The PDK used here is ASAP7 with modified .lib files: the timing, capacitance and power values were changed, while the .lef, .gds and wire RC files are unchanged. All results below are for the modified .lib, and differ from what the original PDK gives.

$ cat config.mk
export PLATFORM = asap7
export DESIGN_NAME = led_counter_ctrl
export DESIGN_NICKNAME = d
export VERILOG_FILES = /design/src/rtl/led_ctrl_pkg.sv /design/src/rtl/button_debounce.sv /design/src/rtl/led_counter_ctrl.sv
export SDC_FILE = /design/constraint.sdc
export NUM_CORES = 1
export LEC_CHECK = 0
export BC_NLDM_LIB_FILES = /design/modified/asap7sc7p5t_AO_RVT_FF_nldm_211120.lib /design/modified/asap7sc7p5t_INVBUF_RVT_FF_nldm_220122.lib /design/modified/asap7sc7p5t_OA_RVT_FF_nldm_211120.lib /design/modified/asap7sc7p5t_SIMPLE_RVT_FF_nldm_211120.lib /design/modified/asap7sc7p5t_SEQ_RVT_FF_nldm_220123.lib
export BUFFER_PORTS_ARGS = -buffer_cell BUFx4_ASAP7_75t_R
export CORE_MARGIN = 0.75
export CORE_UTILIZATION = 55
export CORNER = BC
export DETAILED_ROUTE_END_ITERATION = 7
export PLACE_DENSITY = 0.86
export SYNTH_ARGS = -nofsm -noshare
export SYNTH_HDL_FRONTEND = slang
export SYNTH_SLANG_ARGS = --single-unit
export TNS_END_PERCENT = 30
$ cat constraint.sdc
# times in ps, capacitances in fF
create_clock -name clk -period 190 [get_ports clk]
set_input_delay 9.5 -clock clk [delete_from_list [all_inputs] [get_ports clk]]
set_output_delay 9.5 -clock clk [all_outputs]
set_load 5 [all_outputs]
$ cat src/rtl/led_ctrl_pkg.sv
// led_ctrl_pkg: shared mode encoding, LED width and mode sequencing helper
package led_ctrl_pkg;

    localparam int LED_W = 4;

    typedef enum logic [1:0] {
        HOLD   = 2'd0,
        STEP   = 2'd1,
        RUN_UP = 2'd2,
        RUN_DN = 2'd3
    } mode_e;

    function automatic mode_e next_mode(input mode_e m);
        return mode_e'(m + 2'd1);
    endfunction

endpackage

$ cat src/rtl/button_debounce.sv
// button_debounce: synchronizes and debounces an active-low button, pulses once per accepted press
module button_debounce #(
    parameter int DEBOUNCE_CYCLES = 120000
) (
    input  logic clk,
    input  logic rst_n,
    input  logic btn_n,
    output logic level,
    output logic press
);

    localparam int CW = $clog2(DEBOUNCE_CYCLES + 1);
    localparam logic [CW-1:0] LAST = CW'(DEBOUNCE_CYCLES - 1);

    logic [1:0]    sync;
    logic [1:0]    vld;
    logic [CW-1:0] cnt;
    logic          level_d;
    logic          armed;

    // presses only count once the button has been seen released after reset, so a button held through reset is ignored
    always_ff @(posedge clk) begin
        if (!rst_n) begin
            sync    <= 2'b11;
            vld     <= 2'b00;
            cnt     <= '0;
            level   <= 1'b1;
            level_d <= 1'b1;
            armed   <= 1'b0;
            press   <= 1'b0;
        end else begin
            sync    <= {sync[0], btn_n};
            vld     <= {vld[0], 1'b1};
            if (sync[1] == level) begin
                cnt <= '0;
            end else if (cnt == LAST) begin
                cnt   <= '0;
                level <= sync[1];
            end else begin
                cnt <= cnt + CW'(1);
            end
            level_d <= level;
            armed   <= armed | (vld[1] & sync[1] & level);
            press   <= armed & level_d & ~level;
        end
    end

endmodule

$ cat src/rtl/led_counter_ctrl.sv
// led_counter_ctrl: debounced two-button mode FSM driving a hold/step/auto-run 4-bit LED counter
module led_counter_ctrl
    import led_ctrl_pkg::*;
#(
    parameter int DEBOUNCE_CYCLES = 120000,
    parameter int TICK_CYCLES     = 1200000
) (
    input  logic             clk,
    input  logic             rst_n,
    input  logic             btn_mode_n,
    input  logic             btn_step_n,
    output logic [LED_W-1:0] led,
    output logic [1:0]       mode,
    output logic             tick
);

    localparam int PW = $clog2(TICK_CYCLES);
    localparam logic [PW-1:0] PLAST = PW'(TICK_CYCLES - 1);

    mode_e            state, state_nx;
    logic [LED_W-1:0] led_nx;
    logic [PW-1:0]    presc, presc_nx;
    logic             mode_press, step_press, run;
    logic             unused_mode_level, unused_step_level;

    button_debounce #(.DEBOUNCE_CYCLES(DEBOUNCE_CYCLES)) u_mode_btn (
        .clk   (clk),
        .rst_n (rst_n),
        .btn_n (btn_mode_n),
        .level (unused_mode_level),
        .press (mode_press)
    );

    button_debounce #(.DEBOUNCE_CYCLES(DEBOUNCE_CYCLES)) u_step_btn (
        .clk   (clk),
        .rst_n (rst_n),
        .btn_n (btn_step_n),
        .level (unused_step_level),
        .press (step_press)
    );

    assign run  = (state == RUN_UP) || (state == RUN_DN);
    assign tick = run && (presc == PLAST);
    assign mode = state;

    // mode, counter and prescaler registers
    always_ff @(posedge clk) begin
        if (!rst_n) begin
            state <= HOLD;
            led   <= '0;
            presc <= '0;
        end else begin
            state <= state_nx;
            led   <= led_nx;
            presc <= presc_nx;
        end
    end

    // priority: mode press, then step press, then tick; any of them restarts the prescaler
    always_comb begin
        state_nx = state;
        led_nx   = led;
        presc_nx = run ? presc + PW'(1) : '0;
        if (mode_press) begin
            state_nx = next_mode(state);
            presc_nx = '0;
        end else if (step_press && state == STEP) begin
            led_nx = led + LED_W'(1);
        end else if (step_press && run) begin
            led_nx   = '0;
            presc_nx = '0;
        end else if (tick) begin
            led_nx   = (state == RUN_UP) ? led + LED_W'(1) : led - LED_W'(1);
            presc_nx = '0;
        end
    end

endmodule
$ cat asap7_excerpts/config.mk
# From asap7/config.mk (excerpt)
# The design's config.mk overrides what is set with ?=.
export DONT_USE_CELLS          = *x1p*_ASAP7* *xp*_ASAP7*
export DONT_USE_CELLS          += SDF* ICG*
export IO_PLACER_H             ?= M4
export IO_PLACER_V             ?= M5
export MIN_ROUTING_LAYER       ?= M2
export MIN_CLK_ROUTING_LAYER   ?= M4
export MAX_ROUTING_LAYER       ?= M7
$ cat asap7_excerpts/tech.lef
# From asap7/lef/asap7_tech_1x_201209.lef (excerpt)
LAYER M2
  TYPE ROUTING ;
  DIRECTION HORIZONTAL ;
  WIDTH 0.018 ;
  PITCH 0.045 0.036 ;
END M2
LAYER M3
  TYPE ROUTING ;
  DIRECTION VERTICAL ;
  PITCH 0.036 ;
  WIDTH 0.018 ;
END M3
LAYER M4
  TYPE ROUTING ;
  DIRECTION HORIZONTAL ;
  PITCH 0.048 ;
  WIDTH 0.024 ;
END M4
LAYER M5
  TYPE ROUTING ;
  DIRECTION VERTICAL ;
  PITCH 0.048 ;
  WIDTH 0.024 ;
END M5
LAYER M6
  TYPE ROUTING ;
  DIRECTION HORIZONTAL ;
  PITCH 0.064 ;
  WIDTH 0.032 ;
END M6
LAYER M7
  TYPE ROUTING ;
  DIRECTION VERTICAL ;
  PITCH 0.064 ;
  WIDTH 0.032 ;
  TYPE ROUTING ;
  DIRECTION VERTICAL ;
END M7
# From asap7/lef/asap7sc7p5t_28_R_1x_220121a.lef (excerpt)
SITE asap7sc7p5t
  CLASS CORE ;
  SIZE 0.054 BY 0.270 ;
END asap7sc7p5t
$ cat asap7_excerpts/setRC.tcl
# From asap7/setRC.tcl (excerpt)
# Resistance in kohm and capacitance in fF, per um of wire. Final timing uses extracted values instead.
set_layer_rc -layer M2 -resistance 4.62311E-02 -capacitance 1.84542E-01
set_layer_rc -layer M3 -resistance 3.63251E-02 -capacitance 1.53955E-01
set_layer_rc -layer M4 -resistance 2.03083E-02 -capacitance 1.89434E-01
set_layer_rc -layer M5 -resistance 1.93005E-02 -capacitance 1.71593E-01
set_layer_rc -layer M6 -resistance 1.18619E-02 -capacitance 1.76146E-01
set_layer_rc -layer M7 -resistance 1.25311E-02 -capacitance 1.47030E-01
set_wire_rc -signal -resistance 3.23151E-02 -capacitance 1.73323E-01
set_wire_rc -clock -resistance 5.13971E-02 -capacitance 1.44549E-01
$ cat asap7_excerpts/modified/cells.lib
/* modified .lib: these are not the original PDK's values */
/* Excerpt of the modified library that the flow read. Cells: for some kinds of gate, the type with
   the most instances after synthesis of run 1. It also covers part of the worst setup path after
   synthesis of run 1. Some of that path's arcs have their delay table, with only the index points
   near the path's slews and loads. The other tables are samples, cut to their first index points.
   Units and nominal conditions, the same in each file, are given once. Everything else is left out.
   */
/* /design/modified/asap7sc7p5t_AO_RVT_FF_nldm_211120.lib (modified) */
library (asap7sc7p5t_AO_RVT_FF_nldm_211120) {
  delay_model : table_lookup;
  capacitive_load_unit (1,ff);
  leakage_power_unit : "1pW";
  time_unit : "1ps";
  voltage_unit : "1V";
  input_threshold_pct_fall : 50;
  input_threshold_pct_rise : 50;
  nom_voltage : 0.77;
  output_threshold_pct_fall : 50;
  output_threshold_pct_rise : 50;
  slew_lower_threshold_pct_fall : 10;
  slew_lower_threshold_pct_rise : 10;
  slew_upper_threshold_pct_fall : 90;
  slew_upper_threshold_pct_rise : 90;
  lu_table_template (delay_template_7x7_x1) {
    variable_1 : input_net_transition;
    variable_2 : total_output_net_capacitance;
  }
  cell (AO21x1_ASAP7_75t_R) {
    area : 0.08748;
    leakage_power () {
      value : 139.426;
    }
    pin (Y) {
      direction : output;
      function : "(A1 * A2) + (B)";
      max_capacitance : 46.08;
      timing () {
        related_pin : "A1";
        timing_sense : positive_unate;
        timing_type : combinational;
        cell_rise (delay_template_7x7_x1) {
          index_1 ("5, 10");
          index_2 ("0.72, 1.44");
          values ( \
            "8.24469, 9.76565", \
            "8.83174, 10.3552" \
          );
        }
      }
    }
    pin (A1) {
      direction : input;
      capacitance : 0.80601;
      rise_capacitance : 0.80601;
      fall_capacitance : 0.795076;
    }
    pin (A2) {
      direction : input;
      capacitance : 0.824425;
      rise_capacitance : 0.824425;
      fall_capacitance : 0.824201;
    }
    pin (B) {
      direction : input;
      capacitance : 0.824802;
      rise_capacitance : 0.814863;
      fall_capacitance : 0.824802;
    }
  }
}
/* /design/modified/asap7sc7p5t_INVBUF_RVT_FF_nldm_220122.lib (modified) */
library (asap7sc7p5t_INVBUF_RVT_FF_nldm_211120) {
  lu_table_template (delay_template_7x7_x1) {
    variable_1 : input_net_transition;
    variable_2 : total_output_net_capacitance;
  }
  cell (BUFx2_ASAP7_75t_R) {
    area : 0.0729;
    leakage_power () {
      value : 142.645;
    }
    pin (Y) {
      direction : output;
      function : "A";
      max_capacitance : 92.16;
      timing () {
        related_pin : "A";
        timing_sense : positive_unate;
        timing_type : combinational;
        cell_rise (delay_template_7x7_x1) {
          index_1 ("5, 10, 20");
          index_2 ("1.44, 2.88, 5.76");
          values ( \
            "9.23976, 10.905, 13.8578", \
            "10.35, 12.011, 14.9656", \
            "12.3175, 13.9681, 16.9152" \
          );
        }
      }
    }
    pin (A) {
      direction : input;
      capacitance : 0.784777;
      rise_capacitance : 0.784777;
      fall_capacitance : 0.78432;
    }
  }
  cell (INVx1_ASAP7_75t_R) {
    area : 0.04374;
    leakage_power () {
      value : 29.3546;
    }
    pin (Y) {
      direction : output;
      function : "!A";
      max_capacitance : 46.08;
      timing () {
        related_pin : "A";
        timing_sense : negative_unate;
        timing_type : combinational;
        cell_rise (delay_template_7x7_x1) {
          index_1 ("5, 10");
          index_2 ("0.72, 1.44, 2.88");
          values ( \
            "4.27289, 5.8976, 9.07904", \
            "5.48885, 7.2811, 10.4482" \
          );
        }
      }
    }
    pin (A) {
      direction : input;
      capacitance : 0.868319;
      rise_capacitance : 0.868271;
      fall_capacitance : 0.868319;
    }
  }
}
/* /design/modified/asap7sc7p5t_OA_RVT_FF_nldm_211120.lib (modified) */
library (asap7sc7p5t_OA_RVT_FF_nldm_211120) {
  lu_table_template (delay_template_7x7_x1) {
    variable_1 : input_net_transition;
    variable_2 : total_output_net_capacitance;
  }
  cell (OAI21x1_ASAP7_75t_R) {
    area : 0.11664;
    leakage_power () {
      value : 116.3;
    }
    pin (Y) {
      direction : output;
      function : "(!A1 * !A2) + (!B)";
      max_capacitance : 46.08;
      timing () {
        related_pin : "A1";
        timing_sense : negative_unate;
        timing_type : combinational;
        cell_rise (delay_template_7x7_x1) {
          index_1 ("5, 10");
          index_2 ("0.72, 1.44, 2.88");
          values ( \
            "5.9468, 7.44123, 10.3327", \
            "7.12103, 8.59201, 11.4923" \
          );
        }
      }
    }
    pin (A1) {
      direction : input;
      capacitance : 1.5614;
      rise_capacitance : 1.5614;
      fall_capacitance : 1.5434;
    }
    pin (A2) {
      direction : input;
      capacitance : 1.35944;
      rise_capacitance : 1.35779;
      fall_capacitance : 1.35944;
    }
    pin (B) {
      direction : input;
      capacitance : 1.7374;
      rise_capacitance : 1.73662;
      fall_capacitance : 1.7374;
    }
  }
}
/* /design/modified/asap7sc7p5t_SIMPLE_RVT_FF_nldm_211120.lib (modified) */
library (asap7sc7p5t_SIMPLE_RVT_FF_nldm_250407) {
  lu_table_template (delay_template_7x7) {
    variable_1 : input_net_transition;
    variable_2 : total_output_net_capacitance;
  }
  power_lut_template (power_template_7x7) {
    variable_1 : input_transition_time;
    variable_2 : total_output_net_capacitance;
  }
  cell (AND2x4_ASAP7_75t_R) {
    area : 0.1458;
    pin (Y) {
      direction : output;
      function : "(A * B)";
      max_capacitance : 184.32;
      timing () {
        related_pin : "B";
        timing_sense : positive_unate;
        timing_type : combinational;
        cell_rise (delay_template_7x7) {
          index_1 ("5, 10");
          index_2 ("2.88, 5.76");
          values ( \
            "15.1731, 17.8688", \
            "16.7468, 19.4383" \
          );
        }
      }
    }
    pin (A) {
      direction : input;
      capacitance : 1.21855;
      rise_capacitance : 1.21855;
      fall_capacitance : 1.19413;
    }
    pin (B) {
      direction : input;
      capacitance : 1.17428;
      rise_capacitance : 1.1722;
      fall_capacitance : 1.17428;
    }
  }
  cell (AND3x1_ASAP7_75t_R) {
    area : 0.08748;
    cell_leakage_power : 53.5203;
    leakage_power () {
      value : 53.5203;
    }
    pin (Y) {
      direction : output;
      function : "(A * B * C)";
      max_capacitance : 46.08;
      internal_power () {
        related_pin : "C";
        rise_power (power_template_7x7) {
          index_1 ("5, 10, 20");
          index_2 ("0.72, 1.44");
          values ( \
            "0.427307, 0.438912", \
            "0.414707, 0.426187", \
            "0.403017, 0.410527" \
          );
        }
      }
    }
    pin (A) {
      direction : input;
      capacitance : 0.705588;
      rise_capacitance : 0.704616;
      fall_capacitance : 0.705588;
    }
    pin (B) {
      direction : input;
      capacitance : 0.661443;
      rise_capacitance : 0.661443;
      fall_capacitance : 0.649378;
    }
    pin (C) {
      direction : input;
      capacitance : 0.69705;
      rise_capacitance : 0.69705;
      fall_capacitance : 0.684156;
    }
  }
  cell (NAND2x1_ASAP7_75t_R) {
    area : 0.08748;
    cell_leakage_power : 98.5808;
    leakage_power () {
      value : 98.5808;
    }
    pin (Y) {
      direction : output;
      function : "(!A) + (!B)";
      max_capacitance : 46.08;
      timing () {
        related_pin : "A";
        timing_sense : negative_unate;
        timing_type : combinational;
        cell_rise (delay_template_7x7) {
          index_1 ("5, 10");
          index_2 ("0.72, 1.44");
          values ( \
            "5.66111, 7.12276", \
            "6.85761, 8.32799" \
          );
        }
      }
      internal_power () {
        related_pin : "B";
        rise_power (power_template_7x7) {
          index_1 ("5, 10, 20");
          index_2 ("0.72, 1.44, 2.88");
          values ( \
            "0.258992, 0.283162, 0.305277", \
            "0.236216, 0.257186, 0.281577", \
            "0.228164, 0.240709, 0.257539" \
          );
        }
      }
    }
    pin (A) {
      direction : input;
      capacitance : 1.31636;
      rise_capacitance : 1.31636;
      fall_capacitance : 1.27528;
    }
    pin (B) {
      direction : input;
      capacitance : 1.31827;
      rise_capacitance : 1.31631;
      fall_capacitance : 1.31827;
    }
  }
  cell (NOR2x1_ASAP7_75t_R) {
    area : 0.08748;
    cell_leakage_power : 73.3966;
    leakage_power () {
      value : 73.3966;
    }
    pin (Y) {
      direction : output;
      function : "(!A * !B)";
      max_capacitance : 46.08;
      timing () {
        related_pin : "A";
        timing_sense : negative_unate;
        timing_type : combinational;
        cell_rise (delay_template_7x7) {
          index_1 ("5, 10, 20");
          index_2 ("0.72, 1.44");
          values ( \
            "5.35426, 6.84497", \
            "6.316, 7.85429", \
            "7.55503, 9.38909" \
          );
        }
      }
    }
    pin (A) {
      direction : input;
      capacitance : 1.23107;
      rise_capacitance : 1.18961;
      fall_capacitance : 1.23107;
    }
    pin (B) {
      direction : input;
      capacitance : 1.24773;
      rise_capacitance : 1.24773;
      fall_capacitance : 1.24552;
    }
  }
  cell (OR3x1_ASAP7_75t_R) {
    area : 0.08748;
    cell_leakage_power : 66.9822;
    leakage_power () {
      value : 66.9822;
    }
    pin (Y) {
      direction : output;
      function : "(A) + (B) + (C)";
      max_capacitance : 46.08;
    }
    pin (A) {
      direction : input;
      capacitance : 0.614473;
      rise_capacitance : 0.614473;
      fall_capacitance : 0.613319;
    }
    pin (B) {
      direction : input;
      capacitance : 0.576396;
      rise_capacitance : 0.565372;
      fall_capacitance : 0.576396;
    }
    pin (C) {
      direction : input;
      capacitance : 0.607492;
      rise_capacitance : 0.595173;
      fall_capacitance : 0.607492;
    }
  }
  cell (OR4x1_ASAP7_75t_R) {
    area : 0.10206;
    pin (Y) {
      direction : output;
      function : "(A) + (B) + (C) + (D)";
      max_capacitance : 46.08;
      timing () {
        related_pin : "C";
        timing_sense : positive_unate;
        timing_type : combinational;
        cell_fall (delay_template_7x7) {
          index_1 ("20, 40");
          index_2 ("2.88, 5.76");
          values ( \
            "31.0173, 37.9913", \
            "33.7827, 40.8309" \
          );
        }
      }
      timing () {
        related_pin : "D";
        timing_sense : positive_unate;
        timing_type : combinational;
        cell_fall (delay_template_7x7) {
          index_1 ("10, 20, 40");
          index_2 ("2.88, 5.76");
          values ( \
            "29.788, 36.7602", \
            "31.1202, 38.0797", \
            "33.3252, 40.344" \
          );
        }
      }
    }
    pin (A) {
      direction : input;
      capacitance : 0.617514;
      rise_capacitance : 0.617514;
      fall_capacitance : 0.616057;
    }
    pin (B) {
      direction : input;
      capacitance : 0.576826;
      rise_capacitance : 0.566015;
      fall_capacitance : 0.576826;
    }
    pin (C) {
      direction : input;
      capacitance : 0.575594;
      rise_capacitance : 0.563686;
      fall_capacitance : 0.575594;
    }
    pin (D) {
      direction : input;
      capacitance : 0.592616;
      rise_capacitance : 0.57967;
      fall_capacitance : 0.592616;
    }
  }
  cell (OR5x1_ASAP7_75t_R) {
    area : 0.11664;
    pin (Y) {
      direction : output;
      function : "(A) + (B) + (C) + (D) + (E)";
      max_capacitance : 46.08;
      timing () {
        related_pin : "A";
        timing_sense : positive_unate;
        timing_type : combinational;
        cell_fall (delay_template_7x7) {
          index_1 ("20, 40");
          index_2 ("2.88, 5.76");
          values ( \
            "32.2526, 39.7335", \
            "36.7162, 44.1929" \
          );
        }
      }
    }
    pin (A) {
      direction : input;
      capacitance : 0.5333;
      rise_capacitance : 0.5333;
      fall_capacitance : 0.53151;
    }
    pin (B) {
      direction : input;
      capacitance : 0.491129;
      rise_capacitance : 0.480419;
      fall_capacitance : 0.491129;
    }
    pin (C) {
      direction : input;
      capacitance : 0.489246;
      rise_capacitance : 0.478015;
      fall_capacitance : 0.489246;
    }
    pin (D) {
      direction : input;
      capacitance : 0.489627;
      rise_capacitance : 0.477525;
      fall_capacitance : 0.489627;
    }
    pin (E) {
      direction : input;
      capacitance : 0.52795;
      rise_capacitance : 0.515077;
      fall_capacitance : 0.52795;
    }
  }
  cell (XOR2x2_ASAP7_75t_R) {
    area : 0.16038;
    cell_leakage_power : 151.411;
    leakage_power () {
      value : 151.411;
    }
    pin (Y) {
      direction : output;
      function : "(A * !B) + (!A * B)";
      max_capacitance : 92.16;
      timing () {
        related_pin : "B";
        timing_sense : non_unate;
        timing_type : combinational;
        cell_rise (delay_template_7x7) {
          index_1 ("20, 40, 80");
          index_2 ("1.44, 2.88");
          values ( \
            "24.95, 27.2586", \
            "28.8474, 31.1457", \
            "34.5286, 36.83" \
          );
        }
      }
    }
    pin (A) {
      direction : input;
      capacitance : 1.2647;
      rise_capacitance : 1.16677;
      fall_capacitance : 1.2647;
    }
    pin (B) {
      direction : input;
      capacitance : 1.37381;
      rise_capacitance : 1.37381;
      fall_capacitance : 1.3655;
    }
  }
}
/* /design/modified/asap7sc7p5t_SEQ_RVT_FF_nldm_220123.lib (modified) */
library (asap7sc7p5t_SEQ_RVT_FF_nldm_220123) {
  lu_table_template (delay_template_7x7) {
    variable_1 : input_net_transition;
    variable_2 : total_output_net_capacitance;
  }
  power_lut_template (passive_power_template_7x1) {
    variable_1 : input_transition_time;
  }
  cell (DFFHQNx1_ASAP7_75t_R) {
    area : 0.2916;
    leakage_power () {
      value : 125.079;
    }
    pin (QN) {
      direction : output;
      function : "IQN";
      max_capacitance : 46.08;
      timing () {
        related_pin : "CLK";
        timing_sense : non_unate;
        timing_type : rising_edge;
        cell_fall (delay_template_7x7) {
          index_1 ("5, 10");
          index_2 ("1.44, 2.88, 5.76");
          values ( \
            "37.5785, 43.6438, 52.9468", \
            "39.183, 45.2497, 54.5517" \
          );
        }
      }
    }
    pin (CLK) {
      direction : input;
      capacitance : 0.600311;
      rise_capacitance : 0.595066;
      fall_capacitance : 0.600311;
      internal_power () {
        when : "(!D * !QN)";
        fall_power (passive_power_template_7x1) {
          index_1 ("5, 10");
          values ( \
            "0.664244, 0.658882" \
          );
        }
      }
    }
    pin (D) {
      direction : input;
      capacitance : 0.714552;
      rise_capacitance : 0.714552;
      fall_capacitance : 0.712144;
    }
    ff (IQN,IQNN) {
      clocked_on : "CLK";
      next_state : "!D";
    }
  }
}
(results with the modified .lib)
# Yosys cells after proc, flatten, opt, wreduce, memory -nomap -nowiden
# Index checks and enable logic that the tools add are counted.
word_totals:
  reg_bits: 77
  output_inout_bits: 7
classes:
  addsub: 6
  n_eq_ne: 8
  n_mux: 10
  bitwise: 16
  n_reduce_logical: 11
ops:
  columns: ["cell", "n"]
  rows:
  - ["$mux W21", 4]
  - ["$add A17 B1 Y17 const B", 2]
  - ["$eq A17 B17 Y1 const B", 2]
  - ["$add A21 B1 Y21 const B", 1]
  - ["$eq A21 B21 Y1 const B", 1]
  - ["$mux W4", 4]
  - ["$and A1 B1 Y1", 8]
  - ["$not A1 Y1", 6]
  - ["$reduce_and A2 Y1", 3]
  - ["$reduce_or A3 Y1", 2]
  - ["$add A4 B1 Y4 const B", 1]
  - ["$eq A2 B2 Y1 const B", 2]
  - ["$sub A4 B1 Y4 const B", 1]
  - ["$logic_and A1 B1 Y1", 3]
  - ["$reduce_bool A3 Y1", 1]
  - ["$add A2 B1 Y2 const B", 1]
  - ["$eq A1 B1 Y1", 2]
  - ["$eq A2 B1 Y1 const B", 1]
  - ["$mux W1", 2]
  - ["$or A1 B1 Y1", 2]
  - ["$reduce_or A2 Y1", 1]
  - ["$logic_or A1 B1 Y1", 1]

# Longest topological paths before layout
# Gate-level depths: netlist of run 1.
logic_depth:
  ltp_word: 6
  ltp_mapped: 7
  mapped_depth_nobuf: 5

# Cells and area by module
# From an unflattened synthesis of run 1, not the netlist that was laid out.
unflattened:
  cells_unflattened: 376
  hier_area_um2: 51.715
by_module_without_submodules:
  columns: ["mod", "instances", "cells_per_inst", "area_each_um2"]
  rows:
  - ["button_debounce", 2, 103, 15.003]
  - ["led_counter_ctrl", 1, 170, 21.710]

# Worst setup path before layout of run 1
# Ideal clock, no wire load.
synth_timing:
  path_kind: "flip-flop to flip-flop"
  startpoint: "register u_mode_btn.cnt[0]"
  endpoint: "register u_mode_btn.cnt[15]"
  arrival_time_ps: 195.4
  slack_ps: -21.1
  path_stages_with_launch: 6
  path_buffers: 0
  path_cell_list: "DFFHQNx1 OR5x1 OR4x1 OR4x1 XOR2x2 AND2x4"
synth_between:
  elab_chain_len: 2
  word_cells_on_any_way: 3
  classes_between: "add/sub (1); eq/ne (1); reduce/logical (1)"
synth_rtl:
  columns: ["item", "line_no", "rtl"]
  rows:
  - ["start, declared", "button_debounce.sv:17", "logic [CW-1:0] cnt;"]
  - ["start signal, assigned", "button_debounce.sv:40", "cnt <= cnt + CW'(1);"]
  - ["parallel branches: the longest is 2 deep, another holds $add A17 B1 Y17", null, null]
# Several ways; the timed one is not identified.
# A chain may end at the register's enable or synchronous reset.

# Worst setup path in the final report of run 1
layout_timing:
  startpoint: "register presc[10]"
  endpoint: "output tick"
layout_between:
  elab_chain_len: 2
layout_rtl:
  columns: ["item", "line_no", "rtl"]
  rows:
  - ["start, declared", "led_counter_ctrl.sv:22", "logic [PW-1:0] presc, presc_nx;"]
  - ["start signal, assigned", "led_counter_ctrl.sv:55", "presc <= presc_nx;"]
  - ["$eq A21 B21 Y1", "led_counter_ctrl.sv:43", "assign tick = run && (presc == PLAST);"]
  - ["$logic_and A1 B1 Y1", "led_counter_ctrl.sv:43", null]
  - ["end, declared", "led_counter_ctrl.sv:14", "output logic tick"]
# Every way passes these cells.

# Cells and area after synthesis of run 1, for the excerpt's cell types
synth_cell_usage:
  columns: ["lib_cell", "n", "total_area_um2"]
  rows:
  - ["DFFHQNx1", 75, 21.870]
  - ["NAND2x1", 44, 3.849]
  - ["AND3x1", 38, 3.324]
  - ["OR3x1", 32, 2.799]
  - ["INVx1", 20, 0.875]
  - ["XOR2x2", 12, 1.925]
  - ["OR4x1", 12, 1.225]
  - ["OAI21x1", 10, 1.166]
  - ["NOR2x1", 8, 0.700]
  - ["OR5x1", 7, 0.816]
  - ["AO21x1", 6, 0.525]
  - ["BUFx2", 6, 0.437]
  - ["AND2x4", 3, 0.437]
  - ["types not in the excerpt (18)", 76, 8.311]
  - ["all cells", 349, 48.260]

# Cell delays on the worst setup path before layout of run 1
# Ideal clock, no wire load.
synth_launch:
  path_kind: "flip-flop to flip-flop"
  launch_clk_at_ps: 0.0
synth_path_arcs:
  columns: ["lib_cell", "pins", "edge_in_out", "input_slew_ps", "fanout", "load_fF", "arc_delay_ps"]
  rows:
  - ["DFFHQNx1", "CLK -> QN", "rise -> fall", 0.0, 5, 4.66, 47.8]
  - ["OR5x1", "A -> Y", "fall -> fall", 34.7, 5, 3.69, 37.6]
  - ["OR4x1", "C -> Y", "fall -> fall", 23.5, 7, 4.91, 36.4]
  - ["OR4x1", "D -> Y", "fall -> fall", 26.8, 4, 3.98, 34.5]
  - ["XOR2x2", "B -> Y", "fall -> rise", 23.1, 1, 1.17, 25.1]
  - ["AND2x4", "B -> Y", "rise -> rise", 7.5, 1, 0.71, 13.9]
synth_capture:
  arrival_time_ps: 195.4
  required_time_ps: 174.3
  slack_ps: -21.1

(results with the modified .lib)
==> results of run 1 <==
## cell type report
type	instances	area, sq um	share of cell area (%)
multi-input cells	246	24.9	42.4
flip-flops and latches	75	21.9	37.4
repair buffers	82	7.23	12.3
well taps	68	1.98	3.39
clock buffers	14	1.56	2.66
inverters	20	0.889	1.52
clock inverters	2	0.146	0.249
## what timing repair did
action,4_1_cts,5_1_grt
setup buffers,9,3
hold buffers,9,0
pin swaps,5,8
setup endpoints to repair,3,12
endpoints found under the hold margin,17,0
resized for setup,5,1
## Yosys cell counts, types with 7 or more instances
library cell | n | area share (%)
DFFHQNx1 | 75 | 45
XOR2x2 | 12 | 4.0
NOR2x1 | 8 | 1.5
AND3x1 | 38 | 6.9
OAI21x1 | 10 | 2.4
OR5x1 | 7 | 1.7
INVx1 | 20 | 1.8
OR2x2 | 17 | 3.1
OR4x1 | 12 | 2.5
AND2x2 | 14 | 2.5
NAND2x1 | 44 | 8.0
AND3x2 | 10 | 2.1
AND4x1 | 8 | 1.7
OR3x1 | 32 | 5.8
## critical path, cell delays in order (launching register included)
cell,delay [ps]
DFFHQNx1,43
OR4x1,28
BUFx3,11
OR3x1,21
OR3x2,23
BUFx3,11
INVx2,5
BUFx6f,9
## logic make-up after synthesis
family,count (synthesis)
flip-flops,75
AO/OA/AOI/OAI,31
AND/OR/NAND/NOR,201
buffers and inverters,28
XOR/XNOR,14
## power breakdown
group          total, mW  internal, mW  leakage, nW  switching, mW
combinational     0.0231        0.0113         36.5         0.0117
sequential         0.544         0.540         10.1        0.00338
clock              0.434         0.194         2.09          0.240
total               1.00         0.745         48.6          0.255
## flip-flops by register name, indices dropped and copies added, names as in the netlist
name,flops
u_mode_btn.press,1
mode,2
u_mode_btn.vld,1
u_step_btn.vld,1
u_step_btn.cnt,17
u_step_btn.sync,2
u_mode_btn.level_d,1
u_mode_btn.level,1
u_step_btn.level,1
u_mode_btn.cnt,17
u_mode_btn.sync,2
u_mode_btn.armed,1
u_step_btn.armed,1
presc,21
led,4
u_step_btn.level_d,1
u_step_btn.press,1
## worst paths after layout
check / endpoint / slack [ps] / cells after the start
max: tick / -8 / 7
min reg2reg: u_step_btn.sync[1]$_SDFF_PN1_ / 29 / 1
max reg2reg: u_step_btn.cnt[14]$_SDFF_PP0_ / -2 / 5
min: mode[1]$_SDFFE_PN0P_ / 8 / 4
## stage by stage
stage	TNS (ps)	power (mW)	hold slack, ps	std cells
after floorplan	-173	0.580	-0.157	349
after CTS	-9.47	1.00	6.16	504
after global routing	-30.2	1.02	6.32	507
after global placement	-3.45	0.584	21.0	470
after detailed placement	-8.10	0.584	21.1	470
final	-12.9	1.00	7.91	507
## layer usage
layer / track usage [%] / vias to the layer above / part of all wire (%)
M4: 2.74 / 11 / 8.0
M6: 0 / 0 / 0
M5: 1.67 / 0 / 0.95
M3: 15.6 / 119 / 49
M1: - / 1388 / -
M2: 18.6 / 1747 / 42
M7: 0 / - / 0
## cell usage in the layout, fill, tap and decap left out, drive strengths merged, types with 2 or more instances in the layout
cell	instances
OR3	33
OR2	17
OR4	12
OA211	3
DFFHQN	75
OAI21	10
OA21	2
AO32	3
NAND3	2
INV	22
BUF	96
AOI21	3
XOR2	12
XNOR2	2
OR5	7
AND2	17
NAND2	44
AND3	48
AND4	8
NOR2	8
NOR3	5
AO21	6
==> reports/results.ini, run 1 <==
[status]
status = finished, violations left
violations = negative setup slack

[setup_path]
worst_setup_path_type = register to output pin
worstPathMaxFanout = 2
startpoint_type = register
worst_ep_arrival_time_ps = 189
critical_path.startpoint = presc[10]$_SDFF_PP0_
critPathRequiredTime_ps = 181
critPathCaptureType = output pin
critical_path.reg2reg.startpoint = u_step_btn.cnt[4]$_SDFF_PP0_

[placed_design]
placed_wire_length_estimate_after_detailed_placement_microns = 524
port_buffer_count = 10
place_congestion = 0.557
placed_cell_area_sq_um = 55.1
dpl_worst_slack_ps = -3.83

[global_route]
grt_pass1_vias = 3156
grtUsageTotal_pct = 7.94
grt_pass1_wl_microns = 1280
maximum_number_of_pins_on_one_net_before_global_route_repair = 17
globalRouteOverflowTotal = 0

[die]
total_core_area_sq_um = 85.8
area_enclosed_by_the_die_boundary_sq_um = 118
die_w_microns = 10.9
io_pins = 11
floorplan.initialDensity_pct = 56.3
die_h_microns = 10.9
std_cell_rows = 34

[routing]
detailroute.wirelength.m3_microns = 360
routed-via-count = 3265
drt-m2-wl_microns = 312
drt-pass1-iter-count = 4
antenna_violating_nets_post_route = 0
first_iter_violations = 44
detail_route.vias_per_cell = 6.44
wl_microns = 739
detail_route.wl_per_cell_microns = 1.46
drc = 0
detailroute.wirelength.m4_microns = 59

[timing]
final-hold-violation-count = 0
final_min_period_over_clock_period_pct = 104
slew_headroom_pct = 81.6
period_needed_ps = 198
setup_viol = 4
finalMaxSlewViolations = 0
timing_worst_slew_pin_value_ps = 59.0
rsz0062_at_grt = yes
fmaxAchievable_ghz = 5.04
final_critical_path_setup_slack_ps = -8.31
worst_clock_skew_ps = 5.07

[logic_synthesis]
synthCells = 349
synth_compound_area_share_pct = 7.55
count_of_different_cell_masters_after_synthesis = 31
synth_fp_nets = 353
synth_seq_cells = 75
synth.yosys.seq_area_share_pct = 45.3
netlist_area_sq_um = 48.3
combinational_family_with_the_most_area_after_synthesis = simple AND/OR/NAND/NOR gates
synthSimpleGateAreaFrac_pct = 39.2
postSynth.topFlopCell = DFFHQNx1
synth_async_sr_flop_share_pct = 0
share_of_synthesized_cell_area_in_full_adder_half_adder_and_majority_cells_pct = 0
post_synth_xor_area_fraction_pct = 4.65
synth.yosys.warnings = 1
postSynthAreaPerCell_sq_um = 0.138

[clocking]
cts_tree = built
htreeDepth = 3
cts-root-buf = BUFx2
clk_pin_slew_worst_paths_ps = 22
cts_buffer_depth = 2
cts_inserted_buffers = 9
worst_skew_pair.late_latency_ps = 38
cts.sinks = 75

[pwr]
p_per_area_nw_per_um2 = 17100
power.leakage_nw = 48.6
worst_vdd_ir_mv = 5.67

[min_path]
hold_path.class = primary input to register
min_from = rst_n

[final_layout]
design.final.nets = 438
areaGrowthSynthToFinish_pct = 21.4
drive_gt1_share_pct = 38.7
fillerInstances = 429
layout.cell_area.non_filler_sq_um = 58.6
utilization_pct = 68.3
insertedDiodeCount = 0

[run]
drv.max_cap_violation_count = 0

Note: power is estimated with default switching activity, not from simulation.
==> run 2, diff against run 1 <==
- CORE_UTILIZATION: 55 -> 56
- PLACE_DENSITY: 0.86 -> 0.8
- SYNTH_HIERARCHICAL: not set -> 1
- SYNTH_MINIMUM_KEEP_SIZE: not set -> 0
(results with the modified .lib)
==> run 2 against run 1 <==
  * The run still ends with negative setup slack unresolved
  * Cell count is 0.39% lower
  * Clock skew is 0.30 ps lower
  * Hold slack worse by 1.4 ps
  * Die area increased by 4.4%
  * Core utilization down 2.8 points
  * Synthesized cell count rose by 7.2%
  * Clock-buffer cell count fell by 2
  * Maximum frequency fell by 2.8%
  * Critical path depth stayed put
  * Combinational power about the same
  * Critical endpoint unchanged
  * Largest cell class unchanged
==> reports/results.ini, run 2 <==
[final_layout]
most_used_cells_in_the_layout_excluding_fill_and_tap_cells = DFFHQNx1, BUFx3, AND3x1, NAND2x1
mostFrequentLayoutCell = DFFHQNx1
regArea_sq_um = 22.5
largest-register = presc
areaGrowthSynthToFinish_pct = 14.6
final_cells = 505
insertedDiodeCount = 0
largest_registers = presc x21, u_mode_btn/cnt x17, u_step_btn/cnt x17
utilization_pct = 65.5
largest_register_ffs = 21
drive_gt1_share_pct = 37.0
multiInputGateArea_sq_um = 26.4
fillerInstances = 455
design.final.nets = 434

[global_route]
maximum_number_of_pins_on_one_net_before_global_route_repair = 17
grt_pass1_wl_microns = 1360
grt_pass1_vias = 3201
global_route.usage.m2_pct = 18.9
grtUsageTotal_pct = 8.37
m4_usage_pct = 2.47
grt_max_usage_layer = M2
globalRouteOverflowTotal = 0
m3_usage_pct = 17.1

[min_path]
min_from = rst_n
hold_path.class = primary input to register

[placed_design]
post_place_cells = 471
port_buffer_count = 10
placed_wire_length_estimate_after_detailed_placement_microns = 546
dpl_worst_slack_ps = -17.1
place_congestion = 0.566

[routing]
routed-via-count = 3462
first_iter_violations = 62
detail_route.wl_per_cell_microns = 1.56
wl_microns = 790
drc = 0
drt-pass1-iter-count = 4
detail_route.vias_per_cell = 6.86
antenna_violating_nets_post_route = 0

[pwr]
worst_vdd_ir_mv = 5.79
p_per_area_nw_per_um2 = 17100
power.leakage_nw = 45.3
report.power.total_mw = 1.01

[timing]
fmaxAchievable_ghz = 4.90
rsz0062_at_grt = yes
final_critical_path_setup_slack_ps = -14.0
worst_clock_skew_ps = 4.76
period_needed_ps = 204
setup_viol = 11
slew_headroom_pct = 84.4
timing_worst_slew_pin_value_ps = 50.1
final_min_period_over_clock_period_pct = 107
worst_hold_slack_ps = 6.50
final-hold-violation-count = 0
finalMaxSlewViolations = 0

[die]
floorplan.initialDensity_pct = 57.2
std_cell_rows = 35
die_h_microns = 11.1
total_core_area_sq_um = 90.3
die_w_microns = 11.1
io_pins = 11
area_enclosed_by_the_die_boundary_sq_um = 123

[setup_path]
setup.worst_path.end = tick
critical_path.startpoint = presc[4]$_SDFF_PP0_
r2r_cells = 6
worstPathMaxFanout = 5
worst_ep_arrival_time_ps = 195
worst_r2r_endpoint = presc[20]$_SDFF_PP0_
startpoint_type = register
worst_setup_path_type = register to output pin
rrSetupSlack_ps = -11
critPathRequiredTime_ps = 181
critPathCaptureType = output pin
critical_path.reg2reg.startpoint = presc[4]$_SDFF_PP0_

[status]
status = finished, violations left
violations = negative setup slack

[clocking]
worst_skew_pair.late_latency_ps = 38
clk_pin_slew_worst_paths_ps = 27
cts.sinks = 77
htreeDepth = 3
cts_inserted_buffers = 9
cts_tree = built
cts_buffer_depth = 2
cts-root-buf = BUFx2

[logic_synthesis]
synthCells = 374
netlist_area_sq_um = 51.6
synth.yosys.warnings = 34
postSynthAreaPerCell_sq_um = 0.138
synth_fp_nets = 378

[run]
drv.max_cap_violation_count = 0

run 2: per-stage QoR:
stage	instance area, sq um	TNS, ps
final	59.2	-64.1
after CTS	58.7	-41.8
after floorplan	51.6	-119
after detailed placement	56.0	-74.0
after global placement	56.0	-51.6
after global routing	59.2	-118
run 2: cell type report:
type                    count  area share [%]
clock buffers              12            2.22
clock inverters             4           0.517
inverters                  29            2.17
multi-input cells         252            44.6
flip-flops and latches     77            37.9
well taps                  70            3.45
repair buffers             61            9.12
run 2: worst max-delay path, cell delays in order, from the launching register on:
cell and delay, ps:
DFFHQNx1 44, OR5x1 31, BUFx3 12, OR2x2 16
OR4x1 24, BUFx3 12, INVx2 5, BUFx6f 9
run 2: worst min-delay path by stage:
| stage | end | slack [ps] | depth (start not counted) |
|---|---|---|---|
| after CTS | led[1]$_SDFFE_PN0P_ | 4 | 5 |
| after detailed placement | u_mode_btn/vld[0]$_DFF_P_ | 19 | 1 |
| after floorplan | u_mode_btn/vld[0]$_DFF_P_ | -0.2 | 0 |
| final | led[1]$_SDFFE_PN0P_ | 6 | 5 |
| after global placement | u_mode_btn/vld[0]$_DFF_P_ | 19 | 1 |
| after global routing | led[1]$_SDFFE_PN0P_ | 5 | 5 |
run 2: metal layers:
| layer | part of all wire, % | wire (microns) |
|---|---|---|
| M2 | 41 | 327 |
| M3 | 51 | 400 |
| M4 | 5.9 | 47 |
| M5 | 1.8 | 14 |
| M6 | 0 | 0 |
| M7 | 0 | 0 |
run 2: where the power goes:
part / switching, mW / total (mW) / internal (mW)
clock: 0.264 / 0.433 / 0.169
sequential: 0.00309 / 0.558 / 0.555
combinational: 0.0116 / 0.0230 / 0.0113
total: 0.279 / 1.01 / 0.734
run 2: what timing repair did:
action / in CTS / in global routing
hold endpoints to repair: 20 / 0
gates resized for setup: 5 / 1
hold buffers: 9 / 0
pin swaps: 7 / 2
setup endpoints to repair: 7 / 11
setup buffers: 4 / 5
==> run 3, diff against run 2 <==
- CELL_PAD_IN_SITES_DETAIL_PLACEMENT: not set -> 1
- CELL_PAD_IN_SITES_GLOBAL_PLACEMENT: not set -> 2
- CORE_UTILIZATION: 56 -> 38
- CTS_CLUSTER_DIAMETER: not set -> 15
- PLACE_DENSITY: 0.8 -> 0.79
(results with the modified .lib)
==> run 3 against run 2 <==
  * The flow still finishes with violations (negative setup slack)
  * Largest cell class unchanged
  * Sequential power is essentially flat
  * Highest routed layer unchanged
  * Maximum frequency grew 3.0%
  * Wire length grew 9.9%
  * Global-route usage shrank 1.9 points
  * Non-clock buffer count grew 4
  * First-iteration DRC count shrank 13%
==> reports/results.ini, run 3 (synthesized netlist as in run 2, its figures left out) <==
[global_route]
globalRouteOverflowTotal = 0
grt_pass1_wl_microns = 1470
maximum_number_of_pins_on_one_net_before_global_route_repair = 17
grt_pass1_vias = 3376
grtUsageTotal_pct = 6.45

[timing]
setup_viol = 6
worst_clock_skew_ps = 2.91
final_critical_path_setup_slack_ps = -8.19
final_min_period_over_clock_period_pct = 104
final-hold-violation-count = 0
period_needed_ps = 198
finalMaxSlewViolations = 0
worst_hold_slack_ps = 1.27
timing_worst_slew_pin_value_ps = 49.5
slew_headroom_pct = 84.5
fmaxAchievable_ghz = 5.05
rsz0062_at_grt = yes

[routing]
detail_route.wl_per_cell_microns = 1.66
routed-via-count = 3344
detailroute.wirelength.m4_microns = 17
wl_microns = 868
drc = 0
first_iter_violations = 54
detail_route.vias_per_cell = 6.39
drt-pass1-iter-count = 2
detailroute.wirelength.m3_microns = 434
drt-m2-wl_microns = 400
top_layer_used = M5
antenna_violating_nets_post_route = 0

[die]
io_pins = 11
std_cell_rows = 42
floorplan.initialDensity_pct = 39.2
total_core_area_sq_um = 132
area_enclosed_by_the_die_boundary_sq_um = 173
die_w_microns = 13.2
die_h_microns = 13.2

[setup_path]
crit_cells = 7
critPathCaptureType = output pin
worst_ep_arrival_time_ps = 189
critPathMostFrequentCell = BUFx3
cp_slowest_stage_delay_ps = 41
cp_cell_sequence = OR5x1 -> BUFx3 -> OR2x2 -> OR4x1 -> BUFx3 -> INVx2 -> BUFx6f
startpoint_type = register
critPathRequiredTime_ps = 181
cpLargestDelayFamily = simple AND/OR/NAND/NOR gates
worstPathMaxFanout = 2
worst_setup_path_type = register to output pin
r2r_cells = 8
critical_path_s_slowest_cell = DFFHQNx1
crit_buf_inv = 4

[final_layout]
insertedDiodeCount = 0
utilization_pct = 45.5
drive_gt1_share_pct = 37.4
largest-register = presc
layout.cell_area.non_filler_sq_um = 60.0
most_used_cells_in_the_layout_excluding_fill_and_tap_cells = DFFHQNx1, BUFx3, AND3x1, NAND2x1, OR3x1
mostFrequentLayoutCell = DFFHQNx1
largest_register_ffs = 21
areaGrowthSynthToFinish_pct = 16.1
design.final.nets = 438
largest_registers = presc x21, u_mode_btn/cnt x17, u_step_btn/cnt x17

[clocking]
cts_tree = built
cts_buffer_depth = 2
htreeDepth = 3
cts_inserted_buffers = 9
cts.sinks = 77
worst_skew_pair.late_latency_ps = 36
clk_pin_slew_worst_paths_ps = 16
cts-root-buf = BUFx4

[pwr]
report.power.total_mw = 1.01
worst_vdd_ir_mv = 4.67
power.leakage_nw = 46.5
p_per_area_nw_per_um2 = 16900

[status]
status = finished, violations left
violations = negative setup slack

[min_path]
whs_path_depth = 4
hold_path.class = primary input to register

[placed_design]
port_buffer_count = 10
placed_cell_area_sq_um = 57.1
place_congestion = 0.506
placed_wire_length_estimate_after_detailed_placement_microns = 620
dpl_worst_slack_ps = -6.29

[run]
drv.max_cap_violation_count = 0

==> run 3: what timing repair did <==
action,in CTS,in global routing
hold buffers,7,0
cloned,0,0
gates resized for setup,5,0
pin swaps,4,8
setup buffers,6,1
endpoints found under the setup margin,5,8
endpoints found under the hold margin,17,0
==> run 3: power by group <==
| part | switching [mW] | leakage [nW] | total (mW) | internal, mW |
|---|---|---|---|---|
| combinational | 0.0115 | 34.4 | 0.0222 | 0.0106 |
| clock | 0.262 | 1.84 | 0.431 | 0.169 |
| sequential | 0.00315 | 10.3 | 0.561 | 0.558 |
| total | 0.277 | 46.5 | 1.01 | 0.737 |
==> run 3: layout make-up <==
cell class / count / area [sq um]
clock buffers: 11 / 1.24
well taps: 84 / 2.45
flip-flops and latches: 77 / 22.5
repair buffers: 65 / 5.77
clock inverters: 5 / 0.394
fillers: 842 / 71.7
inverters: 29 / 1.28
multi-input cells: 252 / 26.4
==> run 3: worst paths after layout <==
check,start,endpoint,slack [ps]
worst min register to register,u_mode_btn/sync[0]$_SDFF_PN1_,u_mode_btn/sync[1]$_SDFF_PN1_,31
worst max-delay path,presc[4]$_SDFF_PP0_,tick,-8
worst max register to register,presc[3]$_SDFF_PP0_,presc[19]$_SDFF_PP0_,-7
worst min-delay path,btn_step_n,u_step_btn/sync[0]$_SDFF_PN1_,1
==> run 3: per-layer routing <==
| metal | global-route usage (%) | up-vias |
|---|---|---|
| M1 | - | 1436 |
| M2 | 14.7 | 1847 |
| M3 | 12.9 | 44 |
| M4 | 1.51 | 17 |
| M5 | 2.30 | 0 |
| M6 | 0 | 0 |
| M7 | 0 | - |
==> run 3: worst min-delay path: stages <==
cell and delay [ps]:
BUFx2 8, BUFx4 12, BUFx2 8, OR2x2 13
==> run 3: stage by stage <==
step	cells	setup TNS, ps
2_1_floorplan	374	-119
3_3_place_gp	493	-8.44
3_5_place_dp	493	-14.9
4_1_cts	522	-11.1
5_1_grt	523	-74.9
6_report	523	-25.8
